This design was run with modified .lib files in place of the original ASAP7 PDK's. Gate delays, capacitances and power were changed (see the excerpt below), so these are not the results of the original ASAP7. The PDK's .lef, .gds and wire RC files are unchanged.

--- src/rtl/uart_tx_arbiter_if.sv ---
// -----------------------------------------------------------------------------
// uart_tx_arbiter_if
// Bundles the byte-producer handshakes, the uart_tx drive/status lines and the
// FIFO status of uart_tx_arbiter.
//   cli_valid/cli_data/cli_ready    : CLI byte handshake
//   cip_valid/cip_index/cip_ready   : cipher letter-index handshake
//   group_clear                     : 1-cycle pulse restarting the 5-letter grouping
//   tx_start/tx_din                 : one start pulse plus byte towards uart_tx
//   tx_active/tx_done               : uart_tx busy level and end-of-byte pulse
//   fifo_level/overflow             : FIFO occupancy and sticky overflow flag
// Modports: slave = the arbiter itself, master = producers and uart_tx side.
// -----------------------------------------------------------------------------
interface uart_tx_arbiter_if #(
    parameter int DEPTH = 16
);
    localparam int LW = $clog2(DEPTH) + 1;

    logic          cli_valid;
    logic [7:0]    cli_data;
    logic          cli_ready;
    logic          cip_valid;
    logic [4:0]    cip_index;
    logic          cip_ready;
    logic          group_clear;
    logic          tx_start;
    logic [7:0]    tx_din;
    logic          tx_active;
    logic          tx_done;
    logic [LW-1:0] fifo_level;
    logic          overflow;

    modport slave (
        input  cli_valid, cli_data, cip_valid, cip_index, group_clear,
        input  tx_active, tx_done,
        output cli_ready, cip_ready, tx_start, tx_din, fifo_level, overflow
    );

    modport master (
        output cli_valid, cli_data, cip_valid, cip_index, group_clear,
        output tx_active, tx_done,
        input  cli_ready, cip_ready, tx_start, tx_din, fifo_level, overflow
    );
endinterface

--- src/rtl/uart_tx_arbiter.sv ---
// -----------------------------------------------------------------------------
// uart_tx_arbiter
// Merges CLI text/echo bytes and Enigma cipher letters into one ordered FIFO and
// is the single driver of tx_start/tx_din towards uart_tx. Cipher indices are
// turned into ASCII ('A'+idx, '?' for idx>25) and, when GROUP_LEN>0, a space is
// inserted after every GROUP_LEN letters.
// Ports:
//   clk    : system clock
//   rst_n  : asynchronous active-low reset
//   bus    : uart_tx_arbiter_if.slave (handshakes, uart_tx lines, FIFO status)
// -----------------------------------------------------------------------------
module uart_tx_arbiter #(
    parameter int DEPTH     = 16,
    parameter int GROUP_LEN = 5
) (
    input  logic             clk,
    input  logic             rst_n,
    uart_tx_arbiter_if.slave bus
);
    localparam int AW = $clog2(DEPTH);
    localparam int LW = AW + 1;
    localparam int GW = (GROUP_LEN > 0) ? $clog2(GROUP_LEN + 1) : 1;

    typedef enum logic [1:0] {
        ST_IDLE      = 2'd0,
        ST_WAIT_BUSY = 2'd1,
        ST_WAIT_DONE = 2'd2
    } state_t;

    logic [7:0]    mem_r [DEPTH];
    logic [AW-1:0] wr_ptr_r;
    logic [AW-1:0] rd_ptr_r;
    logic [LW-1:0] level_r;
    logic [LW-1:0] level_nxt_s;
    logic          full_r;
    logic          empty_r;
    logic          overflow_r;
    logic [GW-1:0] gcnt_r;
    state_t        state_r;
    state_t        state_nxt_s;
    logic          tx_start_r;
    logic [7:0]    tx_din_r;

    logic          insert_space_s;
    logic          cli_ready_s;
    logic          cip_ready_s;
    logic          cli_acc_s;
    logic          cip_acc_s;
    logic          space_wr_s;
    logic          push_s;
    logic          pop_s;
    logic          ovf_event_s;
    logic [7:0]    wr_data_s;

    // Letter index to ASCII; out-of-range indices become '?'.
    function automatic logic [7:0] to_ascii(input logic [4:0] idx);
        if (idx > 5'd25) begin
            return 8'h3F;
        end else begin
            return 8'h41 + {3'b000, idx};
        end
    endfunction

    // Write arbitration: CLI first, then a pending group space, then the cipher letter.
    // Readies are forced low while rst_n is asserted.
    always_comb begin
        insert_space_s = 1'b0;
        if (GROUP_LEN > 0) begin
            insert_space_s = bus.cip_valid && (gcnt_r == GW'(GROUP_LEN));
        end else begin
            insert_space_s = 1'b0;
        end
        cli_ready_s = rst_n && !full_r;
        cip_ready_s = rst_n && !full_r && !bus.cli_valid && !insert_space_s;
        cli_acc_s   = bus.cli_valid && cli_ready_s;
        cip_acc_s   = bus.cip_valid && cip_ready_s;
        // The space occupies the write slot of a cycle in which the letter is held off.
        space_wr_s  = rst_n && insert_space_s && !full_r && !bus.cli_valid;
        push_s      = cli_acc_s || cip_acc_s || space_wr_s;
        ovf_event_s = (bus.cli_valid || bus.cip_valid) && full_r;
        if (cli_acc_s) begin
            wr_data_s = bus.cli_data;
        end else if (space_wr_s) begin
            wr_data_s = 8'h20;
        end else if (cip_acc_s) begin
            wr_data_s = to_ascii(bus.cip_index);
        end else begin
            wr_data_s = 8'h00;
        end
    end

    // Next occupancy from this cycle's push/pop pair.
    always_comb begin
        case ({push_s, pop_s})
            2'b10:   level_nxt_s = level_r + LW'(1);
            2'b01:   level_nxt_s = level_r - LW'(1);
            default: level_nxt_s = level_r;
        endcase
    end

    // FIFO storage; contents need no reset because the pointers define validity.
    always_ff @(posedge clk) begin
        if (push_s) begin
            mem_r[wr_ptr_r] <= wr_data_s;
        end
    end

    // FIFO pointers, registered level/full/empty and sticky overflow.
    always_ff @(posedge clk or negedge rst_n) begin
        if (!rst_n) begin
            wr_ptr_r   <= '0;
            rd_ptr_r   <= '0;
            level_r    <= '0;
            full_r     <= 1'b0;
            empty_r    <= 1'b1;
            overflow_r <= 1'b0;
        end else begin
            if (push_s) begin
                wr_ptr_r <= wr_ptr_r + AW'(1);
            end
            if (pop_s) begin
                rd_ptr_r <= rd_ptr_r + AW'(1);
            end
            level_r <= level_nxt_s;
            full_r  <= (level_nxt_s == LW'(DEPTH));
            empty_r <= (level_nxt_s == LW'(0));
            if (ovf_event_s) begin
                overflow_r <= 1'b1;
            end
        end
    end

    // Group counter: clear pulse beats everything, CLI bytes and spaces restart the group.
    always_ff @(posedge clk or negedge rst_n) begin
        if (!rst_n) begin
            gcnt_r <= '0;
        end else if (bus.group_clear || cli_acc_s || space_wr_s) begin
            gcnt_r <= '0;
        end else if (cip_acc_s && (gcnt_r < GW'(GROUP_LEN))) begin
            gcnt_r <= gcnt_r + GW'(1);
        end
    end

    // Read FSM next state and pop decision.
    always_comb begin
        state_nxt_s = state_r;
        pop_s       = 1'b0;
        case (state_r)
            ST_IDLE: begin
                if (!empty_r && !bus.tx_active) begin
                    pop_s       = 1'b1;
                    state_nxt_s = ST_WAIT_BUSY;
                end else begin
                    state_nxt_s = ST_IDLE;
                end
            end
            ST_WAIT_BUSY: begin
                // A done pulse ends the byte even if busy was never seen high.
                if (bus.tx_done) begin
                    state_nxt_s = ST_IDLE;
                end else if (bus.tx_active) begin
                    state_nxt_s = ST_WAIT_DONE;
                end else begin
                    state_nxt_s = ST_WAIT_BUSY;
                end
            end
            ST_WAIT_DONE: begin
                if (bus.tx_done) begin
                    state_nxt_s = ST_IDLE;
                end else begin
                    state_nxt_s = ST_WAIT_DONE;
                end
            end
            default: begin
                state_nxt_s = ST_IDLE;
            end
        endcase
    end

    // FSM state plus registered tx_start pulse and held tx_din.
    always_ff @(posedge clk or negedge rst_n) begin
        if (!rst_n) begin
            state_r    <= ST_IDLE;
            tx_start_r <= 1'b0;
            tx_din_r   <= 8'h00;
        end else begin
            state_r    <= state_nxt_s;
            tx_start_r <= pop_s;
            if (pop_s) begin
                tx_din_r <= mem_r[rd_ptr_r];
            end
        end
    end

    assign bus.cli_ready  = cli_ready_s;
    assign bus.cip_ready  = cip_ready_s;
    assign bus.tx_start   = tx_start_r;
    assign bus.tx_din     = tx_din_r;
    assign bus.fifo_level = level_r;
    assign bus.overflow   = overflow_r;
endmodule

--- src/flat_wrapper.sv ---
// flat-port wrapper written by rule: the top's interface ports become plain ports
module uart_tx_arbiter_flat 
#(
    parameter int DEPTH     = 16,
    parameter int GROUP_LEN = 5
)
  (clk, rst_n, bus_cli_valid, bus_cli_data, bus_cip_valid, bus_cip_index, bus_group_clear, bus_tx_active, bus_tx_done, bus_cli_ready, bus_cip_ready, bus_tx_start, bus_tx_din, bus_fifo_level, bus_overflow);
  uart_tx_arbiter_if #(.DEPTH(DEPTH)) bus_i ();
  input  logic clk;
  input  logic rst_n;
  input wire logic [$bits(bus_i.cli_valid)-1:0] bus_cli_valid;
  input wire logic [$bits(bus_i.cli_data)-1:0] bus_cli_data;
  input wire logic [$bits(bus_i.cip_valid)-1:0] bus_cip_valid;
  input wire logic [$bits(bus_i.cip_index)-1:0] bus_cip_index;
  input wire logic [$bits(bus_i.group_clear)-1:0] bus_group_clear;
  input wire logic [$bits(bus_i.tx_active)-1:0] bus_tx_active;
  input wire logic [$bits(bus_i.tx_done)-1:0] bus_tx_done;
  output wire logic [$bits(bus_i.cli_ready)-1:0] bus_cli_ready;
  output wire logic [$bits(bus_i.cip_ready)-1:0] bus_cip_ready;
  output wire logic [$bits(bus_i.tx_start)-1:0] bus_tx_start;
  output wire logic [$bits(bus_i.tx_din)-1:0] bus_tx_din;
  output wire logic [$bits(bus_i.fifo_level)-1:0] bus_fifo_level;
  output wire logic [$bits(bus_i.overflow)-1:0] bus_overflow;
  assign bus_i.cli_valid = bus_cli_valid;
  assign bus_i.cli_data = bus_cli_data;
  assign bus_i.cip_valid = bus_cip_valid;
  assign bus_i.cip_index = bus_cip_index;
  assign bus_i.group_clear = bus_group_clear;
  assign bus_i.tx_active = bus_tx_active;
  assign bus_i.tx_done = bus_tx_done;
  assign bus_cli_ready = bus_i.cli_ready;
  assign bus_cip_ready = bus_i.cip_ready;
  assign bus_tx_start = bus_i.tx_start;
  assign bus_tx_din = bus_i.tx_din;
  assign bus_fifo_level = bus_i.fifo_level;
  assign bus_overflow = bus_i.overflow;
  uart_tx_arbiter #(.DEPTH(DEPTH), .GROUP_LEN(GROUP_LEN)) u_core (.clk(clk), .rst_n(rst_n), .bus(bus_i));
endmodule
--- config.mk ---
export PLATFORM = asap7
export DESIGN_NAME = uart_tx_arbiter_flat
export DESIGN_NICKNAME = d
export VERILOG_FILES = /design/src/rtl/uart_tx_arbiter_if.sv /design/src/rtl/uart_tx_arbiter.sv /design/src/flat_wrapper.sv
export SDC_FILE = /design/constraint.sdc
export NUM_CORES = 1
export LEC_CHECK = 0
export BC_NLDM_LIB_FILES = /design/modified/asap7sc7p5t_AO_RVT_FF_nldm_211120.lib /design/modified/asap7sc7p5t_INVBUF_RVT_FF_nldm_220122.lib /design/modified/asap7sc7p5t_OA_RVT_FF_nldm_211120.lib /design/modified/asap7sc7p5t_SIMPLE_RVT_FF_nldm_211120.lib /design/modified/asap7sc7p5t_SEQ_RVT_FF_nldm_220123.lib
export BUFFER_PORTS_ARGS = -buffer_cell BUFx4_ASAP7_75t_R
export CAP_MARGIN = 15
export CORE_ASPECT_RATIO = 1.5
export CORE_MARGIN = 2.5
export CORE_UTILIZATION = 46
export CORNER = BC
export CTS_BUF_LIST = BUFx8_ASAP7_75t_R BUFx16f_ASAP7_75t_R
export CTS_CLUSTER_DIAMETER = 20
export DETAILED_ROUTE_END_ITERATION = 12
export PLACE_DENSITY_LB_ADDON = 0.25
export SETUP_SLACK_MARGIN = 50.0
export SLEW_MARGIN = 20
export SYNTH_ARGS = -nofsm -noshare
export SYNTH_HDL_FRONTEND = slang
export SYNTH_SLANG_ARGS = --single-unit
--- constraint.sdc ---
# times in ps, capacitances in fF
create_clock -name clk -period 290 [get_ports clk]
set_input_delay 14.5 -clock clk [delete_from_list [all_inputs] [get_ports clk]]
set_output_delay 14.5 -clock clk [all_outputs]
set_load 1 [all_outputs]
--- asap7_excerpts/config.mk ---
# From asap7/config.mk (excerpt)
# A value set with ?= is a default, which the design's own settings replace.
export DONT_USE_CELLS          = *x1p*_ASAP7* *xp*_ASAP7*
export DONT_USE_CELLS          += SDF* ICG*
export MIN_ROUTING_LAYER       ?= M2
export MIN_CLK_ROUTING_LAYER   ?= M4
export MAX_ROUTING_LAYER       ?= M7
--- asap7_excerpts/tech.lef ---
# From asap7/lef/asap7_tech_1x_201209.lef (excerpt)
LAYER M1
  TYPE ROUTING ;
  DIRECTION VERTICAL ;
  PITCH 0.036 ;
  WIDTH 0.018 ;
END M1
LAYER M2
  TYPE ROUTING ;
  DIRECTION HORIZONTAL ;
  WIDTH 0.018 ;
  PITCH 0.045 0.036 ;
END M2
LAYER M3
  TYPE ROUTING ;
  DIRECTION VERTICAL ;
  PITCH 0.036 ;
  WIDTH 0.018 ;
END M3
LAYER M4
  TYPE ROUTING ;
  DIRECTION HORIZONTAL ;
  PITCH 0.048 ;
  WIDTH 0.024 ;
END M4
LAYER M5
  TYPE ROUTING ;
  DIRECTION VERTICAL ;
  PITCH 0.048 ;
  WIDTH 0.024 ;
END M5
LAYER M6
  TYPE ROUTING ;
  DIRECTION HORIZONTAL ;
  PITCH 0.064 ;
  WIDTH 0.032 ;
END M6
LAYER M7
  TYPE ROUTING ;
  DIRECTION VERTICAL ;
  PITCH 0.064 ;
  WIDTH 0.032 ;
  TYPE ROUTING ;
  DIRECTION VERTICAL ;
END M7
# From asap7/lef/asap7sc7p5t_28_R_1x_220121a.lef (excerpt)
SITE asap7sc7p5t
  CLASS CORE ;
  SIZE 0.054 BY 0.270 ;
END asap7sc7p5t
--- asap7_excerpts/setRC.tcl ---
# From asap7/setRC.tcl (excerpt)
# Resistance in kohm and capacitance in fF, per um of wire. Final timing uses extracted values instead.
set_layer_rc -layer M2 -resistance 4.62311E-02 -capacitance 1.84542E-01
set_layer_rc -layer M3 -resistance 3.63251E-02 -capacitance 1.53955E-01
set_layer_rc -layer M4 -resistance 2.03083E-02 -capacitance 1.89434E-01
set_layer_rc -layer M5 -resistance 1.93005E-02 -capacitance 1.71593E-01
set_layer_rc -layer M6 -resistance 1.18619E-02 -capacitance 1.76146E-01
set_layer_rc -layer M7 -resistance 1.25311E-02 -capacitance 1.47030E-01
set_wire_rc -signal -resistance 3.23151E-02 -capacitance 1.73323E-01
set_wire_rc -clock -resistance 5.13971E-02 -capacitance 1.44549E-01
--- asap7_excerpts/modified/cells.lib ---
/* modified .lib (not the original values) */
/* Excerpt of the modified library that the flow read. It holds, for a selection of cell families,
   the type with the most total area after synthesis. Some cells of the worst setup path after
   layout are included. Delay tables are given for some arcs of that path, cut to the rows and
   columns near its slews and loads. Of an arc's conditions, only those that set its delay on the
   path are kept. The other tables are samples, cut to their first index points. Units and nominal
   conditions, the same in each file, are given once. Other cells, attributes and tables are
   omitted. */
/* /design/modified/asap7sc7p5t_AO_RVT_FF_nldm_211120.lib (modified) */
library (asap7sc7p5t_AO_RVT_FF_nldm_211120) {
  delay_model : table_lookup;
  capacitive_load_unit (1,ff);
  leakage_power_unit : "1pW";
  time_unit : "1ps";
  voltage_unit : "1V";
  nom_voltage : 0.77;
  lu_table_template (delay_template_7x7_x1) {
    variable_1 : input_net_transition;
    variable_2 : total_output_net_capacitance;
  }
  power_lut_template (power_template_7x7_x1) {
    variable_1 : input_transition_time;
    variable_2 : total_output_net_capacitance;
  }
  cell (AO21x1_ASAP7_75t_R) {
    area : 0.08748;
    leakage_power () {
      value : 73.8136;
    }
    pin (Y) {
      direction : output;
      function : "(A1 * A2) + (B)";
      internal_power () {
        related_pin : "B";
        when : "(!A1 * !A2)";
        rise_power (power_template_7x7_x1) {
          index_1 ("5, 10");
          index_2 ("0.72, 1.44");
          values ( \
            "0.123317, 0.129119", \
            "0.117396, 0.12217" \
          );
        }
      }
    }
    pin (A1) {
      direction : input;
      capacitance : 0.477406;
    }
    pin (A2) {
      direction : input;
      capacitance : 0.488313;
    }
    pin (B) {
      direction : input;
      capacitance : 0.488537;
    }
  }
  cell (AOI221x1_ASAP7_75t_R) {
    area : 0.20412;
    pin (Y) {
      direction : output;
      function : "(!A1 * !B1 * !C) + (!A1 * !B2 * !C) + (!A2 * !B1 * !C) + (!A2 * !B2 * !C)";
      timing () {
        related_pin : "B1";
        timing_sense : negative_unate;
        timing_type : combinational;
        when : "(A1 * !A2 * B2 * !C)";
        cell_rise (delay_template_7x7_x1) {
          index_1 ("10, 20");
          index_2 ("0.72, 1.44");
          values ( \
            "9.83324, 12.4393", \
            "11.5326, 14.4756" \
          );
        }
      }
    }
    pin (A1) {
      direction : input;
      capacitance : 0.751261;
    }
    pin (A2) {
      direction : input;
      capacitance : 0.715876;
    }
    pin (B1) {
      direction : input;
      capacitance : 0.753105;
    }
    pin (B2) {
      direction : input;
      capacitance : 0.721642;
    }
    pin (C) {
      direction : input;
      capacitance : 0.734073;
    }
  }
}
/* /design/modified/asap7sc7p5t_INVBUF_RVT_FF_nldm_220122.lib (modified) */
library (asap7sc7p5t_INVBUF_RVT_FF_nldm_211120) {
  lu_table_template (delay_template_7x7_x1) {
    variable_1 : input_net_transition;
    variable_2 : total_output_net_capacitance;
  }
  cell (BUFx2_ASAP7_75t_R) {
    area : 0.0729;
    leakage_power () {
      value : 76.5412;
    }
    pin (Y) {
      direction : output;
      function : "A";
      timing () {
        related_pin : "A";
        timing_sense : positive_unate;
        timing_type : combinational;
        cell_rise (delay_template_7x7_x1) {
          index_1 ("5, 10, 20");
          index_2 ("1.44, 2.88, 5.76");
          values ( \
            "14.8863, 17.5691, 22.3264", \
            "16.675, 19.351, 24.1112", \
            "19.8449, 22.5042, 27.2523" \
          );
        }
      }
    }
    pin (A) {
      direction : input;
      capacitance : 0.490486;
    }
  }
  cell (INVx1_ASAP7_75t_R) {
    area : 0.04374;
    leakage_power () {
      value : 29.3546;
    }
    pin (Y) {
      direction : output;
      function : "!A";
      timing () {
        related_pin : "A";
        timing_sense : negative_unate;
        timing_type : combinational;
        cell_rise (delay_template_7x7_x1) {
          index_1 ("5, 10");
          index_2 ("0.72, 1.44");
          values ( \
            "3.86104, 5.32916", \
            "4.9598, 6.57931" \
          );
        }
      }
    }
    pin (A) {
      direction : input;
      capacitance : 0.60167;
    }
  }
}
/* /design/modified/asap7sc7p5t_OA_RVT_FF_nldm_211120.lib (modified) */
library (asap7sc7p5t_OA_RVT_FF_nldm_211120) {
  lu_table_template (delay_template_7x7_x1) {
    variable_1 : input_net_transition;
    variable_2 : total_output_net_capacitance;
  }
  cell (OA211x2_ASAP7_75t_R) {
    area : 0.11664;
    leakage_power () {
      value : 58.2311;
    }
    pin (Y) {
      direction : output;
      function : "(A1 * B * C) + (A2 * B * C)";
    }
    pin (A1) {
      direction : input;
      capacitance : 0.395051;
    }
    pin (A2) {
      direction : input;
      capacitance : 0.416406;
    }
    pin (B) {
      direction : input;
      capacitance : 0.319022;
    }
    pin (C) {
      direction : input;
      capacitance : 0.326501;
    }
  }
  cell (OAI21x1_ASAP7_75t_R) {
    area : 0.11664;
    pin (Y) {
      direction : output;
      function : "(!A1 * !A2) + (!B)";
      timing () {
        related_pin : "B";
        timing_sense : negative_unate;
        timing_type : combinational;
        when : "(!A1 * A2)";
        cell_fall (delay_template_7x7_x1) {
          index_1 ("20, 40, 80");
          index_2 ("0.72, 1.44, 2.88, 5.76");
          values ( \
            "11.0237, 13.3823, 17.3661, 24.1534", \
            "13.7999, 16.8792, 22.0671, 30.5739", \
            "17.3232, 21.1701, 28.0557, 39.0481" \
          );
        }
      }
    }
    pin (A1) {
      direction : input;
      capacitance : 0.904623;
    }
    pin (A2) {
      direction : input;
      capacitance : 0.787612;
    }
    pin (B) {
      direction : input;
      capacitance : 1.00659;
    }
  }
}
/* /design/modified/asap7sc7p5t_SIMPLE_RVT_FF_nldm_211120.lib (modified) */
library (asap7sc7p5t_SIMPLE_RVT_FF_nldm_250407) {
  lu_table_template (delay_template_7x7) {
    variable_1 : input_net_transition;
    variable_2 : total_output_net_capacitance;
  }
  power_lut_template (power_template_7x7) {
    variable_1 : input_transition_time;
    variable_2 : total_output_net_capacitance;
  }
  cell (AND2x2_ASAP7_75t_R) {
    area : 0.08748;
    cell_leakage_power : 75.8533;
    leakage_power () {
      value : 75.8533;
    }
    pin (Y) {
      direction : output;
      function : "(A * B)";
    }
    pin (A) {
      direction : input;
      capacitance : 0.554216;
    }
    pin (B) {
      direction : input;
      capacitance : 0.565471;
    }
  }
  cell (AND2x4_ASAP7_75t_R) {
    area : 0.1458;
    pin (Y) {
      direction : output;
      function : "(A * B)";
      timing () {
        related_pin : "B";
        timing_sense : positive_unate;
        timing_type : combinational;
        cell_rise (delay_template_7x7) {
          index_1 ("20, 40");
          index_2 ("11.52, 23.04");
          values ( \
            "22.664, 29.8887", \
            "25.8146, 33.1588" \
          );
        }
      }
    }
    pin (A) {
      direction : input;
      capacitance : 1.10572;
    }
    pin (B) {
      direction : input;
      capacitance : 1.06555;
    }
  }
  cell (FAx1_ASAP7_75t_R) {
    area : 0.20412;
    cell_leakage_power : 66.8978;
    leakage_power () {
      value : 66.8978;
    }
    pin (CON) {
      direction : output;
      function : "(!A * !B) + (!A * !CI) + (!B * !CI)";
      timing () {
        related_pin : "CI";
        timing_sense : negative_unate;
        timing_type : combinational;
        when : "(!A * B)";
        cell_rise (delay_template_7x7) {
          index_1 ("5, 10");
          index_2 ("0.72, 1.44, 2.88, 5.76");
          values ( \
            "15.2265, 19.6134, 28.1689, 45.0456", \
            "16.8372, 21.2525, 29.8694, 46.8" \
          );
        }
      }
    }
    pin (SN) {
      direction : output;
      function : "(A * B * !CI) + (A * !B * CI) + (!A * B * CI) + (!A * !B * !CI)";
    }
    pin (A) {
      direction : input;
      capacitance : 1.87982;
    }
    pin (B) {
      direction : input;
      capacitance : 2.06262;
    }
    pin (CI) {
      direction : input;
      capacitance : 1.51919;
    }
  }
  cell (NAND2x1_ASAP7_75t_R) {
    area : 0.08748;
    cell_leakage_power : 46.0044;
    leakage_power () {
      value : 46.0044;
    }
    pin (Y) {
      direction : output;
      function : "(!A) + (!B)";
      timing () {
        related_pin : "A";
        timing_sense : negative_unate;
        timing_type : combinational;
        cell_rise (delay_template_7x7) {
          index_1 ("5, 10, 20");
          index_2 ("0.72, 1.44");
          values ( \
            "8.06514, 10.1475", \
            "9.76974, 11.8645", \
            "12.7861, 15.2785" \
          );
        }
      }
    }
    pin (A) {
      direction : input;
      capacitance : 0.820025;
    }
    pin (B) {
      direction : input;
      capacitance : 0.821218;
    }
  }
  cell (NOR2x1_ASAP7_75t_R) {
    area : 0.08748;
    cell_leakage_power : 38.0745;
    leakage_power () {
      value : 38.0745;
    }
    pin (Y) {
      direction : output;
      function : "(!A * !B)";
      timing () {
        related_pin : "A";
        timing_sense : negative_unate;
        timing_type : combinational;
        cell_rise (delay_template_7x7) {
          index_1 ("5, 10, 20");
          index_2 ("0.72, 1.44");
          values ( \
            "5.97205, 7.63477", \
            "7.04476, 8.76055", \
            "8.42676, 10.4725" \
          );
        }
      }
      internal_power () {
        related_pin : "B";
        rise_power (power_template_7x7) {
          index_1 ("5, 10, 20");
          index_2 ("0.72, 1.44");
          values ( \
            "0.96741, 0.989767", \
            "0.942553, 0.961094", \
            "0.938161, 0.947568" \
          );
        }
      }
    }
    pin (A) {
      direction : input;
      capacitance : 1.14391;
    }
    pin (B) {
      direction : input;
      capacitance : 1.1594;
    }
  }
  cell (OR3x1_ASAP7_75t_R) {
    area : 0.08748;
    cell_leakage_power : 58.2454;
    leakage_power () {
      value : 58.2454;
    }
    pin (Y) {
      direction : output;
      function : "(A) + (B) + (C)";
      timing () {
        related_pin : "C";
        timing_sense : positive_unate;
        timing_type : combinational;
        cell_fall (delay_template_7x7) {
          index_1 ("10, 20");
          index_2 ("0.72, 1.44");
          values ( \
            "14.2364, 16.007", \
            "15.4113, 17.1738" \
          );
        }
      }
    }
    pin (A) {
      direction : input;
      capacitance : 0.555641;
    }
    pin (B) {
      direction : input;
      capacitance : 0.521209;
    }
    pin (C) {
      direction : input;
      capacitance : 0.549328;
    }
  }
  cell (TIEHIx1_ASAP7_75t_R) {
    area : 0.04374;
    cell_leakage_power : 0.484314;
    leakage_power () {
      value : 0.484314;
    }
    pin (H) {
      direction : output;
      function : "1";
    }
  }
  cell (XNOR2x2_ASAP7_75t_R) {
    area : 0.16038;
    cell_leakage_power : 117.317;
    leakage_power () {
      value : 117.317;
    }
    pin (Y) {
      direction : output;
      function : "(A * B) + (!A * !B)";
      timing () {
        related_pin : "B";
        timing_sense : negative_unate;
        timing_type : combinational;
        when : "!A";
        cell_fall (delay_template_7x7) {
          index_1 ("40, 80");
          index_2 ("1.44, 2.88");
          values ( \
            "38.801, 42.0869", \
            "43.5365, 46.7976" \
          );
        }
      }
    }
    pin (A) {
      direction : input;
      capacitance : 0.995661;
    }
    pin (B) {
      direction : input;
      capacitance : 0.933193;
    }
  }
}
/* /design/modified/asap7sc7p5t_SEQ_RVT_FF_nldm_220123.lib (modified) */
library (asap7sc7p5t_SEQ_RVT_FF_nldm_220123) {
  lu_table_template (delay_template_7x7) {
    variable_1 : input_net_transition;
    variable_2 : total_output_net_capacitance;
  }
  power_lut_template (passive_power_template_7x1) {
    variable_1 : input_transition_time;
  }
  cell (DFFASRHQNx1_ASAP7_75t_R) {
    area : 0.37908;
    pin (QN) {
      direction : output;
      function : "IQN";
      timing () {
        related_pin : "CLK";
        timing_sense : non_unate;
        timing_type : rising_edge;
        cell_rise (delay_template_7x7) {
          index_1 ("10, 20");
          index_2 ("0.72, 1.44, 2.88");
          values ( \
            "43.0741, 47.0411, 53.5734", \
            "46.1068, 50.0743, 56.606" \
          );
        }
      }
    }
    pin (CLK) {
      direction : input;
      capacitance : 0.437742;
    }
    pin (D) {
      direction : input;
      capacitance : 0.542383;
    }
    pin (RESETN) {
      direction : input;
      capacitance : 0.698531;
    }
    pin (SETN) {
      direction : input;
      capacitance : 1.01308;
    }
    ff (IQN,IQNN) {
      clear : "!SETN";
      clocked_on : "CLK";
      next_state : "!D";
      preset : "!RESETN";
    }
  }
  cell (DFFHQNx1_ASAP7_75t_R) {
    area : 0.2916;
    leakage_power () {
      value : 132.614;
    }
    pin (QN) {
      direction : output;
      function : "IQN";
    }
    pin (CLK) {
      direction : input;
      capacitance : 0.454149;
      internal_power () {
        when : "(!D * !QN)";
        fall_power (passive_power_template_7x1) {
          index_1 ("5, 10, 20");
          values ( \
            "0.810231, 0.803691, 0.79787" \
          );
        }
      }
    }
    pin (D) {
      direction : input;
      capacitance : 0.540574;
    }
    ff (IQN,IQNN) {
      clocked_on : "CLK";
      next_state : "!D";
    }
  }
}
The following results are with the modified .lib, not the original.
# Use of the excerpt's cells after synthesis
synth_cell_usage:
  columns: ["cell_type", "n", "total_area_um2"]
  rows:
  - ["DFFHQNx1", 128, 37.325]
  - ["AO21x1", 142, 12.422]
  - ["DFFASRHQNx1", 30, 11.372]
  - ["NOR2x1", 127, 11.110]
  - ["OA211x2", 62, 7.232]
  - ["NAND2x1", 71, 6.211]
  - ["INVx1", 91, 3.980]
  - ["BUFx2", 50, 3.645]
  - ["AND2x2", 31, 2.712]
  - ["OR3x1", 18, 1.575]
  - ["XNOR2x2", 9, 1.443]
  - ["OAI21x1", 4, 0.467]
  - ["AOI221x1", 2, 0.408]
  - ["FAx1", 1, 0.204]
  - ["TIEHIx1", 1, 0.044]
  - ["types not in the excerpt (19)", 86, 9.812]
  - ["total", 853, 109.962]

# Cell delays on the worst setup path of the routed design
# Loads are pin plus wire capacitance. Wire resistance can move a delay away from a plain table lookup.
layout_launch:
  kind: "reg-to-reg"
  launch_clk_at_ps: 67.1
layout_path_arcs:
  columns: ["cell_type", "pins", "edges", "wire_delay_in_ps", "input_transition_ps", "fanout", "load_fF", "cell_delay_ps"]
  rows:
  - ["DFFASRHQNx1", "CLK to QN", "rise to rise", 0.0, 10.9, 3, 2.13, 50.4]
  - ["AND2x4", "B to Y", "rise to rise", 0.2, 25.8, 15, 11.61, 21.9]
  - ["OAI21x1", "B to Y", "rise to fall", 3.4, 23.5, 3, 2.03, 15.7]
  - ["AND2x2", "B to Y", "fall to fall", 0.1, 19.3, 1, 1.58, 17.0]
  - ["FAx1", "CI to CON", "fall to rise", 0.1, 7.0, 3, 2.25, 25.0]
  - ["XNOR2x2", "B to Y", "rise to fall", 0.2, 46.3, 2, 1.62, 39.9]
  - ["OR3x1", "C to Y", "fall to fall", 0.1, 12.3, 2, 0.91, 15.0]
  - ["AO21x1", "A1 to Y", "fall to fall", 0.0, 7.0, 2, 1.71, 16.3]
  - ["AOI221x1", "B1 to Y", "fall to rise", 0.2, 11.2, 1, 0.61, 9.6]
layout_path_end:
  t_arrival_ps: 282.2
  t_required_ps: 338.3
  setup_slack_ps: 56.1

The following results are with the modified .lib, not the original.
==> qor.txt <==
Crit path launch -> u_core.full_r
Minimum clock period -> 234 ps
Final setup vio count -> 0
Max-slew headroom -> 61.7%
First drt pass iteration count -> 4
Starting density of the core -> 46.9%
Worst Path Max Fanout -> 15
Share of layout cells above drive strength 1 -> 26.2%
Clk slew on worst S/H paths -> 11 ps
RSZ-0062 raised after global routing -> false
Most frequent cells in the layout -> AO21x1 (142), DFFHQNx1 (128), NOR2x1 (127)
Clock skew -> 7.03 ps
Post-synth top area cell -> DFFHQNx1
Die Height -> 23.9 um
Pleak -> 61.1 nW
CTS max path bufs -> 2
Largest net degree at the start of global routing -> 50
Vias in the first global route -> 6533
Power Total -> 0.00504 W
Worst Min Path Start -> bus_cip_index[2]
Crit path DAT -> 282 ps
Crit start category -> register
Largest cells by area after synthesis -> DFFHQNx1 (34%), AO21x1 (11%), DFFASRHQNx1 (10%)
Maximum vdd ir drop -> 8.21 mV
Number of port buffers -> 36
Yosys warning total -> 1
Num ports -> 37
Residual DRC -> 0
Flops & latches, synth -> 158
Period Utilization, post-route -> 80.6%
FFs w/ async S/R, synth -> 19.0%
Post-Syn Instances -> 853
Cell variety after synth -> 34
Mapped Area -> 110 um2
Die width -> 17.6 um
Max-slew violations -> 0
CTS tree -> done
Critical path capture point type -> register
Actual slew at the worst max-slew pin -> 123 ps
Syn_area_per_cell -> 0.129 um2
Dpl ws -> 43.1 ps
Area growth, synth to finish -> 14.6%
Core region area -> 234 um2
Post-DRT Antenna Nets -> 0
Reg-to-Reg Start -> u_core.full_r
Placer Congestion -> 0.555
CP required -> 338 ps
Status -> complete, no violations
Ant. Diodes -> 0
PwrDens -> 40000 nW/um2
Post-synth top area share -> 33.9%
Register area share after synthesis -> 44.3%
Clock sink count -> 158
Routed len/inst -> 2.05 um
Worst-skew pair later-pin latency -> 68 ps
Htree depth -> 4
DR vias/cell -> 6.77
# rows -> 69
GR Overflow Total -> 0
Fin. Hold Viols -> 0
Post-route insts no fill -> 1074
Worst Path Buf+Inv -> 0
DIE AREA -> 422 um2
Max cap viols -> 0
Post-layout util -> 53.8%
Main synth FF type -> DFFHQNx1
FMAX -> 4280 MHz
Inst Count DP -> 1005
GR Util All Layers -> 6.42%
Setup WS post-layout -> 56.1 ps
Crit path cell chain -> AND2x4 > OAI21x1 > AND2x2 > FAx1 > XNOR2x2 > OR3x1 > AO21x1 > AOI221x1
Dpl hpwl -> 1.50 mm
CP max stage delay -> 50 ps
Critical path class -> register to register
Setup_tns -> 0 ps
Nets -> 944
CP top delay family -> simple AND/OR/NAND/NOR gates
Critical path's slowest cell -> DFFASRHQNx1
HP Class -> primary input to register
Via Count -> 7267
First-pass GRT wire length -> 3.41 mm
Clock root buffer -> BUFx8
Iter 0 DRT Violations -> 186
Num CTS Buffers -> 17
Final wirelength -> 2.20 mm
Commonest non-fill, non-tap cell in the layout -> AO21x1
-- area by class of cell --
type                            instances  area [um2]
Clock buffer                           23        6.94
Clock inverter                          9       0.919
Fill cell                            1233         108
Inverter                               91        3.99
Multi-Input combinational cell        544        52.8
Sequential cell                       158        48.7
Tap cell                              138        4.02
Tie cell                               30        1.31
Timing Repair Buffer                   81        7.33
-- layer usage --
layer | up-vias | routed length (um) | GRT usage [%]
M3 | 249 | 1120 | 13.4
M6 | 0 | 0 | 0
M4 | 29 | 148 | 1.90
M1 | 2941 | - | -
M7 | - | 0 | 0
M5 | 0 | 51 | 1.79
M2 | 4048 | 886 | 14.0
-- final timing paths --
path,endpoint,slack [ps],depth (start not counted)
max in group asynchronous,u_core.empty_r,231,5
min in group asynchronous,u_core.bus.overflow,12,5
max reg2reg,u_core.empty_r,56,8
max,u_core.empty_r,56,8
min reg2reg,u_core.bus.overflow,41,1
min,u_core.mem_r[0][2],2,4
-- registers in the layout, indices dropped and copies added, names as in the netlist, 2 cells and up --
| register | count |
|---|---|
| u_core.bus.fifo_level | 5 |
| u_core.wr_ptr_r | 4 |
| u_core.rd_ptr_r | 4 |
| u_core.mem_r | 128 |
| u_core.bus.tx_din | 8 |
| u_core.state_r | 2 |
| u_core.gcnt_r | 3 |
-- kinds of logic (layout without fill, tap and decap cells) --
family	after synthesis	after routing	synth area share [%]
AOI/OAI and AO/OA	245	245	22.4
xor gates and xnor gates	12	12	1.76
adders and majority gates	1	1	0.186
buffers and inverters	150	204	7.73
DFF	158	158	44.3
other	1	30	0.0398
and+or+nand+nor	286	286	23.6
-- through the flow --
stage          hold WS (ps)  cell area [um2]
2_1_floorplan         -14.4              111
3_3_place_gp           27.2              115
3_5_place_dp           27.2              115
4_1_cts               0.293              125
5_1_grt                1.56              126
6_report               2.20              126
-- cells in the mapped netlist, types with 8 or more instances --
| library cell | instances |
|---|---|
| INVx1 | 91 |
| XNOR2x2 | 9 |
| OA21x2 | 14 |
| DFFHQNx1 | 128 |
| OR3x1 | 18 |
| NOR2x1 | 127 |
| AND2x2 | 31 |
| BUFx2 | 50 |
| OA211x2 | 62 |
| AND3x1 | 11 |
| NAND2x1 | 71 |
| AO32x1 | 14 |
| AO21x1 | 142 |
| DFFASRHQNx1 | 30 |
| OR4x1 | 8 |
-- timing repair --
item | CTS | global route
endpoints found under the hold margin | 45 | 1
setup buffers | 1 | 9
setup endpoints to repair | 3 | 3
hold buffers | 26 | 1
pin swaps | 0 | 3
resized for setup | 1 | 0
-- tightest hold or removal path, stage by stage --
cell and delay, ps:
BUFx4 19, AO21x1 11, AO32x1 19, AO21x1 15
-- power by group --
part           switching, W  internal [W]  total (W)  leakage (nW)
Clock              0.000338      0.000680    0.00102          6.59
Combinational      0.000725       0.00126    0.00198          34.2
Sequential         0.000323       0.00171    0.00203          20.4
No activity file was read; power rests on OpenSTA's default activity.
